<file path="src/rtl/spectrum_bar_scanner_pkg.sv">
// spectrum_pkg: shared types and helpers for the spectrum bar scanner.
//   NBINS / LVL_W : bin count and bits per bin level
//   ROWS          : LED rows per column (one per non-zero level)
//   state_e       : scanner state (IDLE / BLANK / DRIVE)
//   get_bin       : extract bin idx from a packed level word (bin0 in LSBs)
//   bar_pattern   : row drive for a column given live level L and peak P
package spectrum_pkg;

  localparam int unsigned NBINS = 16;
  localparam int unsigned LVL_W = 2;
  localparam int unsigned ROWS  = (1 << LVL_W) - 1;

  typedef logic [LVL_W-1:0] lvl_t;

  typedef enum logic [1:0] {
    IDLE,
    BLANK,
    DRIVE
  } state_e;

  function automatic lvl_t get_bin(input logic [NBINS*LVL_W-1:0] word,
                                   input int unsigned            idx);
    return word[idx*LVL_W +: LVL_W];
  endfunction

  // Row k lights for the live bar (L > k) plus a single peak marker at row P-1.
  function automatic logic [ROWS-1:0] bar_pattern(input lvl_t l, input lvl_t p);
    logic [ROWS-1:0] r;
    r = '0;
    for (int unsigned k = 0; k < ROWS; k++) begin
      r[k] = (l > lvl_t'(k)) || ((p != '0) && (p == lvl_t'(k + 1)));
    end
    return r;
  endfunction

endpackage

</file>
<file path="src/rtl/spectrum_bar_scanner_bin_peak_hold.sv">
// bin_peak_hold: per-bin peak register with hold-then-decay timing.
// Only built when SPECTRUM_PEAK_HOLD_EN is defined; otherwise the scanner
// uses the live level as the peak and this module does not exist.
//   clk, rst_n : clock, async active-low reset
//   update     : frame boundary with a valid snapshot
//   clear      : frame boundary without a valid snapshot (go idle)
//   lvl_in     : new level for this bin
//   peak       : held peak level
`ifdef SPECTRUM_PEAK_HOLD_EN
module bin_peak_hold
  import spectrum_pkg::*;
#(
  parameter int unsigned HOLD_FRAMES = 8
) (
  input  logic clk,
  input  logic rst_n,
  input  logic update,
  input  logic clear,
  input  lvl_t lvl_in,
  output lvl_t peak
);

  localparam int unsigned    HW          = $clog2(HOLD_FRAMES + 1);
  localparam logic [HW-1:0]  HOLD_RELOAD = HW'(HOLD_FRAMES);

  lvl_t          peak_q, peak_d;
  logic [HW-1:0] hold_q, hold_d;

  always_comb begin
    peak_d = peak_q;
    hold_d = hold_q;
    if (clear) begin
      peak_d = '0;
      hold_d = '0;
    end else if (update) begin
      if (lvl_in >= peak_q) begin
        peak_d = lvl_in;
        hold_d = HOLD_RELOAD;
      end else if (hold_q != '0) begin
        hold_d = hold_q - HW'(1);
      end else begin
        // lvl_in < peak_q guarantees peak_q > 0, so no underflow here
        peak_d = peak_q - lvl_t'(1);
        hold_d = HOLD_RELOAD;
      end
    end
  end

  always_ff @(posedge clk or negedge rst_n) begin
    if (!rst_n) begin
      peak_q <= '0;
      hold_q <= '0;
    end else begin
      peak_q <= peak_d;
      hold_q <= hold_d;
    end
  end

  assign peak = peak_q;

endmodule
`endif

</file>
<file path="src/rtl/spectrum_bar_scanner.sv">
// spectrum_bar_scanner: latches one 16-bin level snapshot per display frame
// and time-multiplexes it onto a 16-column x 3-row LED bar matrix.
// Optional peak-hold with timed decay: define SPECTRUM_PEAK_HOLD_EN.
//   clk, rst_n  : clock, async active-low reset
//   raise_valid : snapshot on raise_data is meaningful (sampled at frame boundary)
//   raise_data  : packed levels, bin i in bits[2i+1:2i]
//   col_n       : one-hot active-low column select (registered)
//   row_on      : active-high row drive (registered)
//   frame_tick  : one-cycle pulse in the first cycle of column 0 (registered)
//   peak_data   : packed held-peak levels (live levels without peak-hold)
module spectrum_bar_scanner
  import spectrum_pkg::*;
#(
  parameter int unsigned SCAN_DIV    = 1024,
  parameter int unsigned BLANK_CYC   = 16,
  parameter int unsigned HOLD_FRAMES = 8
) (
  input  logic                     clk,
  input  logic                     rst_n,
  input  logic                     raise_valid,
  input  logic [NBINS*LVL_W-1:0]   raise_data,
  output logic [NBINS-1:0]         col_n,
  output logic [ROWS-1:0]          row_on,
  output logic                     frame_tick,
  output logic [NBINS*LVL_W-1:0]   peak_data
);

  localparam int unsigned         DIV_W   = $clog2(SCAN_DIV);
  localparam int unsigned         COL_W   = $clog2(NBINS);
  localparam logic [DIV_W-1:0]    DIV_MAX = DIV_W'(SCAN_DIV - 1);
  localparam logic [COL_W-1:0]    COL_MAX = COL_W'(NBINS - 1);

  state_e                   state_q, state_d;
  logic [DIV_W-1:0]         div_cnt_q, div_cnt_d;
  logic [COL_W-1:0]         col_cnt_q, col_cnt_d;
  logic [NBINS*LVL_W-1:0]   lvl_q, lvl_d;
  logic [NBINS-1:0]         col_n_q, col_n_d;
  logic [ROWS-1:0]          row_on_q, row_on_d;
  logic                     frame_tick_q, frame_tick_d;
  logic [NBINS*LVL_W-1:0]   peak_w;
  logic                     div_wrap, fb;

`ifdef SPECTRUM_PEAK_HOLD_EN
  for (genvar i = 0; i < NBINS; i++) begin : g_bin
    bin_peak_hold #(
      .HOLD_FRAMES(HOLD_FRAMES)
    ) u_peak (
      .clk   (clk),
      .rst_n (rst_n),
      .update(fb && raise_valid),
      .clear (fb && !raise_valid),
      .lvl_in(get_bin(raise_data, i)),
      .peak  (peak_w[i*LVL_W +: LVL_W])
    );
  end
`else
  assign peak_w = lvl_q;
`endif

  always_comb begin
    div_wrap  = (div_cnt_q == DIV_MAX);
    fb        = div_wrap && (col_cnt_q == COL_MAX);
    div_cnt_d = div_wrap ? '0 : div_cnt_q + DIV_W'(1);
    col_cnt_d = col_cnt_q;
    if (div_wrap) begin
      col_cnt_d = (col_cnt_q == COL_MAX) ? '0 : col_cnt_q + COL_W'(1);
    end

    // state_q always describes the counter values of the same cycle, so the
    // BLANK/DRIVE choice looks at the next div_cnt
    state_d = state_q;
    if (fb && !raise_valid) begin
      state_d = IDLE;
    end else if (fb || (state_q != IDLE)) begin
      state_d = (div_cnt_d < DIV_W'(BLANK_CYC)) ? BLANK : DRIVE;
    end

    lvl_d = lvl_q;
    if (fb) begin
      lvl_d = raise_valid ? raise_data : '0;
    end

    // Column scan keeps running in IDLE so frame_tick keeps its cadence
    col_n_d      = ~(NBINS'(1) << col_cnt_q);
    frame_tick_d = (div_cnt_q == '0) && (col_cnt_q == '0);
    row_on_d     = '0;
    if ((state_q == DRIVE) && !(fb && !raise_valid)) begin
      row_on_d = bar_pattern(get_bin(lvl_q, 32'(col_cnt_q)),
                             get_bin(peak_w, 32'(col_cnt_q)));
    end
  end

  always_ff @(posedge clk or negedge rst_n) begin
    if (!rst_n) begin
      state_q      <= IDLE;
      div_cnt_q    <= '0;
      col_cnt_q    <= '0;
      lvl_q        <= '0;
      col_n_q      <= '1;
      row_on_q     <= '0;
      frame_tick_q <= 1'b0;
    end else begin
      state_q      <= state_d;
      div_cnt_q    <= div_cnt_d;
      col_cnt_q    <= col_cnt_d;
      lvl_q        <= lvl_d;
      col_n_q      <= col_n_d;
      row_on_q     <= row_on_d;
      frame_tick_q <= frame_tick_d;
    end
  end

  assign col_n      = col_n_q;
  assign row_on     = row_on_q;
  assign frame_tick = frame_tick_q;
  assign peak_data  = peak_w;

endmodule

</file>
<file path="config.mk">
export PLATFORM = asap7
export DESIGN_NAME = spectrum_bar_scanner
export DESIGN_NICKNAME = d
export VERILOG_FILES = /design/src/rtl/spectrum_bar_scanner_pkg.sv /design/src/rtl/spectrum_bar_scanner_bin_peak_hold.sv /design/src/rtl/spectrum_bar_scanner.sv
export SDC_FILE = /design/constraint.sdc
export NUM_CORES = 1
export LEC_CHECK = 0
export ABC_CLOCK_PERIOD_IN_PS = 245
export BUFFER_PORTS_ARGS = -buffer_cell BUFx2_ASAP7_75t_R
export CORE_MARGIN = 1
export CORE_UTILIZATION = 25
export CORNER = BC
export DETAILED_ROUTE_END_ITERATION = 12
export GPL_ROUTABILITY_DRIVEN = 1
export PLACE_DENSITY = 0.42
export SETUP_SLACK_MARGIN = 2.0
export SLEW_MARGIN = 10
export SYNTH_ARGS = -nofsm -noshare
export SYNTH_HDL_FRONTEND = slang
export SYNTH_SLANG_ARGS = --single-unit
</file>
<file path="constraint.sdc">
# times in ps, capacitances in fF
create_clock -name clk -period 245 [get_ports clk]
set_clock_uncertainty 10 [all_clocks]
set_input_delay 36.75 -clock clk [delete_from_list [all_inputs] [get_ports clk]]
set_output_delay 36.75 -clock clk [all_outputs]
set_load 0.5 [all_outputs]
</file>
---- Word-level counts from Yosys, hierarchy flattened ----
Index checks and enable logic that the tools add are counted.
cells by class
  add/sub/neg operators ................... 2
  $mul .................................... 0
  divide/modulo/power cells ............... 0
  magnitude comparators ................... 4
  equal/unequal tests ..................... 6
  shifts and indexed selects .............. 2
  multiplexer cells ....................... 7
  bitwise logic cells ..................... 1
  reductions and logical operators ........ 18
operator list
  operator                 number
  $mux W32                 1
  $shiftx A32 B6 Y2        1
  $not A16 Y16             1
  $shl A1 B4 Y16 const A   1
  $add A10 B1 Y10 const B  1
  $eq A10 B10 Y1 const B   1
  $logic_not A10 Y1        1
  $lt A10 B5 Y1 const B    1
  $mux W10                 1
  $logic_and A1 B1 Y1      7
  $eq A2 B2 Y1 const B     3
  $mux W2                  3
  $reduce_bool A2 Y1       3
  $add A4 B1 Y4 const B    1
  $eq A4 B4 Y1 const B     1
  $gt A2 B1 Y1 const B     2
  $logic_not A4 Y1         1
  $logic_or A1 B1 Y1       4
  $mux W4                  1
  $mux W3                  1
  $eq A2 B1 Y1 const B     1
  $gt A2 B2 Y1 const B     1
  $logic_not A1 Y1         2
storage, ports and cells
  register bits after elaboration ......... 68
  latch bits .............................. 0
  RAM bits ................................ 0
  ROM bits ................................ 0
  input port bits ......................... 35
  output and inout port bits .............. 52
  word-level logic and storage cells ...... 47
  memories kept ........................... 0

---- Logic depth before layout (Yosys ltp) ----
Gate-level depths: netlist (run 1).
  word-level depth ........................ 6
  mapped depth ............................ 7
  depth with buffers taken out ............ 5

---- Worst setup path before layout (run 1) ----
Ideal clock, no wire load.
  path type ............................... register to register
  from .................................... register div_cnt_q[0]
  to ...................................... register row_on_q[2], in the netlist row_on[2]
  setup time .............................. 5.9 ps
  data arrival time ....................... 214.8 ps
  required time ........................... 229.1 ps
  path slack .............................. 14.2 ps
  cell stages (with the launch flop) ...... 7
  path buffers ............................ 1
  clock period less this slack ............ 230.8 ps
  path through ............................ DFFASRHQNx1 > OR5x1 > OR3x2 > OR2x2 > BUFx6f > OA211x2 > OA211x2
on the way
  word-level cells in the longest chain between the ends .. 6
RTL lines
  item                      line                         text
  start: declaration        spectrum_bar_scanner.sv:34   logic [DIV_W-1:0] div_cnt_q, div_cnt_d;
  start signal: assignment  spectrum_bar_scanner.sv:104  div_cnt_q <= div_cnt_d;
  $eq A10 B10 Y1            spectrum_bar_scanner.sv:61   div_wrap = (div_cnt_q == DIV_MAX);
  $logic_and A1 B1 Y1       spectrum_bar_scanner.sv:62   fb = div_wrap && (col_cnt_q == COL_MAX);
  $logic_and A1 B1 Y1       spectrum_bar_scanner.sv:87   if ((state_q == DRIVE) && !(fb && !raise_valid)) begin
  $logic_not A1 Y1          spectrum_bar_scanner.sv:87
  $logic_and A1 B1 Y1       spectrum_bar_scanner.sv:87
  $mux W3                   spectrum_bar_scanner.sv:87
  named net row_on_d[2]     spectrum_bar_scanner.sv:38   logic [ROWS-1:0] row_on_q, row_on_d;
  end signal: assignment    spectrum_bar_scanner.sv:108  row_on_q <= row_on_d;
  end: declaration          spectrum_bar_scanner.sv:38
The timed path passes the listed nets, and every way through them passes these cells.
A chain may end at the register's enable or synchronous reset.

---- Worst setup path after layout (run 1) ----
  from .................................... register div_cnt_q[2]
  to ...................................... register state_q[1]
on the way
  word-level cells in the longest chain between the ends .. 6
  elaborated cells between the ends (all ways) .. 11
  those cells by class .................... add/sub: 1; order compare: 1; eq/ne: 1; mux: 4; reduce/logical: 4
RTL lines
  item                                                      line                                                    text
  $add A10 B1 Y10 / $eq A10 B10 Y1 (equally long branches)  spectrum_bar_scanner.sv:63, spectrum_bar_scanner.sv:61
  $mux W10                                                  spectrum_bar_scanner.sv:63                              div_cnt_d = div_wrap ? '0 : div_cnt_q + DIV_W'(1);
  $lt A10 B5 Y1                                             spectrum_bar_scanner.sv:75                              state_d = (div_cnt_d < DIV_W'(BLANK_CYC)) ? BLANK : DRIVE;
  $mux W2                                                   spectrum_bar_scanner.sv:75
  $mux W2                                                   spectrum_bar_scanner.sv:74                              end else if (fb || (state_q != IDLE)) begin
  $mux W2                                                   spectrum_bar_scanner.sv:72                              if (fb && !raise_valid) begin
  end signal: assignment                                    spectrum_bar_scanner.sv:103                             state_q <= state_d;
  end: declaration                                          spectrum_bar_scanner.sv:33                              state_e state_q, state_d;
Several ways; a longest one is shown, not always the timed one. The select of a mux whose other input is x is not followed.

==> results of run 1 <==
[critical path, cell delays in order, from the launching register on]
cell and delay (ps):
DFFASRHQNx1 52, OR5x1 45, OR3x2 35, OR2x2 22, BUFx3 23, AND3x1 21, NOR2x1 7
[stage by stage]
step	std cells	worst slack, ps
floorplan	384	14.2
global placement	566	10.7
detailed placement	566	13.3
CTS	608	9.43
global route	611	3.09
finish	611	13.3
[registers in the layout (all words and copies together) (netlist names)]
signal and cells:
col_cnt_q 4, col_n 16, div_cnt_q 10, frame_tick 1, peak_data 32, row_on 3, state_q 2
[cells by family (layout without fill, tap and decap cells)]
logic type | count (synthesis) | count (layout) | synth area share
other | 1 | 68 | 0.000942
flip-flops | 68 | 68 | 0.555
buffers and inverters | 81 | 208 | 0.0892
XOR/XNOR | 10 | 10 | 0.0345
AND/OR/NAND/NOR | 97 | 97 | 0.186
AO/OA/AOI/OAI | 60 | 60 | 0.134
[power by group]
part | switching (mW) | total (mW) | internal, mW
registers | 0 | 0.260 | 0.260
clock network | 0.142 | 0.292 | 0.150
logic | 0.0271 | 0.0462 | 0.0190
[cell usage in the layout (no fill, tap or decap), types with 2 or more instances in the layout]
cell         Yosys  routed
OR3x1           11      11
OA21x2           2       2
BUFx3            0      13
OA211x2         13      13
NOR2x1           6       6
TIEHIx1          1      68
NAND2x1         16      16
AO21x1          37      37
AND3x1          40      40
BUFx2           17     119
XNOR2x2          3       3
AND4x1           2       2
OR2x2            5       5
AND2x2           9       9
OA31x2           2       2
BUFx12           0       2
BUFx4            0       9
XOR2x2           7       7
INVx1           63      63
DFFASRHQNx1     68      68
OR4x1            6       6
OAI21x1          2       2
AO222x2          2       2
[layout make-up]
type | count | area share
clock buffers | 12 | 0.0234
repair buffers | 132 | 0.159
clock inverters | 1 | 0.00140
flip-flops and latches | 68 | 0.414
well taps | 100 | 0.0468
multi-input cells | 167 | 0.264
tie cells | 68 | 0.0477
inverters | 63 | 0.0442
[layer usage]
metal,GRT usage,vias to the layer above
M4,0.0224,41
M5,0.0216,0
M7,0,-
M1,-,1340
M3,0.101,171
M6,0,0
M2,0.135,1858
[worst max-delay path by stage]
stage,startpoint,endpoint,slack (ps),depth (start not counted)
after floorplan,div_cnt_q[0],row_on[2],14,6
after global placement,col_cnt_q[0],row_on[2],11,5
after detailed placement,div_cnt_q[2],state_q[1],13,6
after CTS,div_cnt_q[2],state_q[1],9,6
after global routing,div_cnt_q[2],state_q[1],3,6
final,div_cnt_q[2],state_q[1],13,6
==> metrics.txt, run 1 <==
status=finished, final reports clean; reg2reg start=div_cnt_q[2]; WHS=approximately 2.5 ps; Fill cells=between 900 and 1000; fraction of layout cells with a size suffix above 1=0.370; WL M4=~90 um; hold path start=raise_data[26]; Setup crit start kind=flip-flop; # rows=50; Slew Limit Fails=0; Multi-input gate area=approximately 16 um2; clock tree buffer depth=2; # Max-Cap Violations=0; drt first pass iters=2; Register Area=25.8 um2; hold depth=3; CTS tree=built; Leakage=~34 nW; HP Class=in -> reg; wire per inst=between 1.5 and 2 um; M3 wire length=between 400 and 500 um; drt total wl=between 1000 and 1500 um; Power Total=0.598 mW; Total Die Area=between 200 and 250 um2; Hold Path End=peak_data[26]; initial drt markers=73; crit path time final=232 ps; Antenna Violating Nets Remaining=0; Worst setup EP type=flip-flop; Rel. slew slack=0.692; via/cell ratio=5.58; die height=around 16 um; starting density of the core=0.254; TritonCTS Buffers=9; Post-DP HPWL=809 um; Placer Congestion=0.536; first-pass GRT wire length=~1700 um; # clock sinks=68; Post-CTS Setup Bufs=0; Synth top cells by count=DFFASRHQNx1, INVx1, AND3x1, AO21x1, BUFx2; htree depth=3; top_reg_cell synth=DFFASRHQNx1; cell area after synthesis=46.4 um2; top sig layer=M5; Final period util=0.946; placed cell area=58.5 um2; critical path peak fanout=23; cells on worst reg2reg path=6; cts repair resizes=0; Boundary Pins=87; final-report setup violation count=0; register area share after synthesis=0.555; RSZ-0062 raised after global routing=no; DRT M2 WL=approximately 500 um; Slew @ Worst Pin=a little under 100 ps; ANT cells=0; Syn Inst Count=approximately 320; top-count cell post-synth=DFFASRHQNx1; post-route cell area=about 62 um2; setup TNS=0 ps; Synthesis Warnings=1; worst-skew pair later-pin latency=~46 ps; WS Path Type=reg -> reg; total track usage=0.0567; Post-synth ARST share=1.00; Critical Path AT=around 250 ps; CP Data Required Time=roughly 270 ps; grt total ovfl=0; cell taking the most area after synthesis=DFFASRHQNx1; r2r endpoint=state_q[1]; largest net degree at the start of global routing=35; post-synth top area share=0.555; endpoints failing hold=0; CTS Root Cell=BUFx4; Max Clock Freq=4.32 GHz; number of nets in the final layout=about 540; Unique masters post-synth=25; hold_buf cts=29; via count=approximately 3400; Die W=around 16 um; Synth-to-Final Area Change=34.2%; post-layout util=0.341; Power per Cell Area=about 9600 mW/mm2; top cells by area, synth=DFFASRHQNx1, AND3x1, AO21x1; Worst-path clk slew=15 ps; number of port buffers=86; Yosys reg bits=68; Max VDD drop=2390 uV; total core area=~180 um2; DR DRC count=0; synthesized area per cell=0.146 um2; R2R setup slack=~13 ps; vias in the first global route=3384
No activity file was read; power rests on OpenSTA's default activity.
==> inputs of run 2 (changes only) <==
ABC_CLOCK_PERIOD_IN_PS = 250   (was 245)
MAX_ROUTING_LAYER = M5   (was default)
PLACE_DENSITY = 0.44   (was 0.42)
clock period = 250 ps   (was 245 ps; I/O delays follow)
==> run 2 against run 1 <==
  * Final cell count down 1.5%
  * Non-clock buffer count decreased by 11
  * Routed wire length stayed put
  * Sequential share of layout area is 0.26 points higher
  * Combinational power decreased by 9.1%
  * Register-to-register slack is essentially flat
  * Via count grew 1.8%
  * Sequential power fell by 2%
==> metrics.txt, run 2 (synthesis gave the netlist of run 1 again) <==
clock tree buffer depth=2 (unchanged); RSZ-0062 raised after global routing=no; Max Clock Freq=4.24 GHz (-1.7%); Die W=15.6 um (unchanged); CP Data Required Time=272 ps (+4 ps); drt total wl=1090 um (unchanged); Placer Congestion=0.553 (+3.1%); total core area=183 um2 (unchanged); endpoints failing hold=0 (unchanged); Max VDD drop=2760 uV (+16%); fraction of layout cells with a size suffix above 1=0.359 (-0.0113); Final period util=0.943 (-0.00289); die height=15.6 um (unchanged); commonest non-fill, non-tap cell in the layout=BUFx2; DR DRC count=0 (unchanged); starting density of the core=0.254 (unchanged); Leakage=33.4 nW (-0.21%); largest net degree at the start of global routing=35 (unchanged); vias in the first global route=3288 (-2.8%); initial drt markers=72 (-1.4%); status=finished, final reports clean; CTS Root Cell=BUFx4; Power per Cell Area=10000 mW/mm2 (+4.1%); Rel. slew slack=0.594 (-0.0984); total track usage=0.0718 (+0.0152); final-report setup violation count=0 (unchanged); CTS tree=built; most frequent cells in the layout=BUFx2, DFFASRHQNx1, TIEHIx1; Post-DP HPWL=810 um (+0.20%); Boundary Pins=87 (unchanged); # Max-Cap Violations=0 (unchanged); # rows=50 (unchanged); PnR worst setup slack=14.3 ps (+0.993 ps); number of nets in the final layout=533 (-2.0%); critical path peak fanout=33 (+43%); Critical Path AT=257 ps (+3 ps); Worst-path clk slew=15 ps (about the same); # clock sinks=68 (unchanged); Setup crit start kind=flip-flop; Total Die Area=244 um2 (unchanged); crit path time final=236 ps (+4.01 ps); HP Class=in -> reg; pre-CTS worst setup slack=22.1 ps (+8.79 ps); htree depth=3 (unchanged); wire per inst=1.81 um (+1.5%); grt total ovfl=0 (unchanged); drt first pass iters=3 (+1); via count=3470 (+1.8%); number of port buffers=86 (unchanged); max reg flops=32 (unchanged); via/cell ratio=5.76 (+3.3%); TritonCTS Buffers=9 (unchanged); setup TNS=0 ps (unchanged); Synth-to-Final Area Change=33.4%; Worst setup EP type=flip-flop; Slew Limit Fails=0 (unchanged); worst-skew pair later-pin latency=46 ps (about the same); ANT cells=0 (unchanged); first-pass GRT wire length=1680 um (-2.5%); Slew @ Worst Pin=130 ps (+31.5 ps); Antenna Violating Nets Remaining=0 (unchanged); WS Path Type=reg -> reg
==> run 2: changes by cell type in the layout (fill, tap and decap cells not counted) <==
cell    previous run  this run
INVx4              1         0
BUFx2            119       108
BUFx8              0         2
BUFx6f             1         2
==> run 2: what timing repair did <==
item	in CTS	in global routing
resized for setup	0	0
setup buffers	0	0
setup endpoints to repair	0	0
hold buffers	8	12
hold endpoints to repair	11	12
==> run 2: worst max-delay path: stages (launching register included) <==
cell	delay [ps]
DFFASRHQNx1	52
OR5x1	46
OR3x2	35
NOR2x1	12
BUFx6f	23
AND3x1	21
AO21x1	12
==> run 2: worst paths after layout <==
path	cells past startpoint	slack, ps	endpoint	startpoint
setup / recovery	6	14	peak_data[30]	div_cnt_q[2]
max in group asynchronous	3	147	peak_data[24]	rst_n
setup reg to reg	6	14	peak_data[30]	div_cnt_q[2]
hold reg to reg	1	39	div_cnt_q[0]	div_cnt_q[0]
hold / removal	3	2	peak_data[25]	raise_data[25]
min in group asynchronous	2	8	div_cnt_q[9]	rst_n
==> run 2: power by group <==
group	switching [mW]	internal (mW)
sequential	0	0.255
clock	0.138	0.185
combinational	0.0260	0.0160
==> run 2: final cells by class <==
type                       instances  area [um2]
tie                               68        2.97
tap                              100        2.92
fill                             928         121
timing repair buffer             121        9.16
sequential                        68        25.8
inverter                          63        2.76
clock buffer                      15        1.88
multi-input combinational        167        16.5
==> run 2: layer usage <==
layer | share of wire | up-vias | global-route usage | wire length [um]
M7 | 0 | - | - | 0
M6 | 0 | 0 | - | 0
M5 | 0.034 | 0 | 0.0211 | 37
M4 | 0.073 | 44 | 0.0187 | 80
M3 | 0.45 | 176 | 0.102 | 490
M2 | 0.44 | 1930 | 0.130 | 481
M1 | - | 1320 | - | -
==> run 2: stage by stage <==
step | cells | power, mW | cell area (um2) | hold slack, ps | util
2_1_floorplan | 384 | 0.275 | 49.4 | 1.71 | -
3_3_place_gp | 567 | 0.297 | 58.6 | 38.7 | 0.320
3_5_place_dp | 567 | 0.297 | 58.6 | 37.5 | 0.320
4_1_cts | 590 | 0.621 | 61.1 | 0.203 | 0.334
5_1_grt | 602 | 0.642 | 61.9 | 0.145 | 0.338
6_report | 602 | 0.619 | 61.9 | 2.46 | 0.338
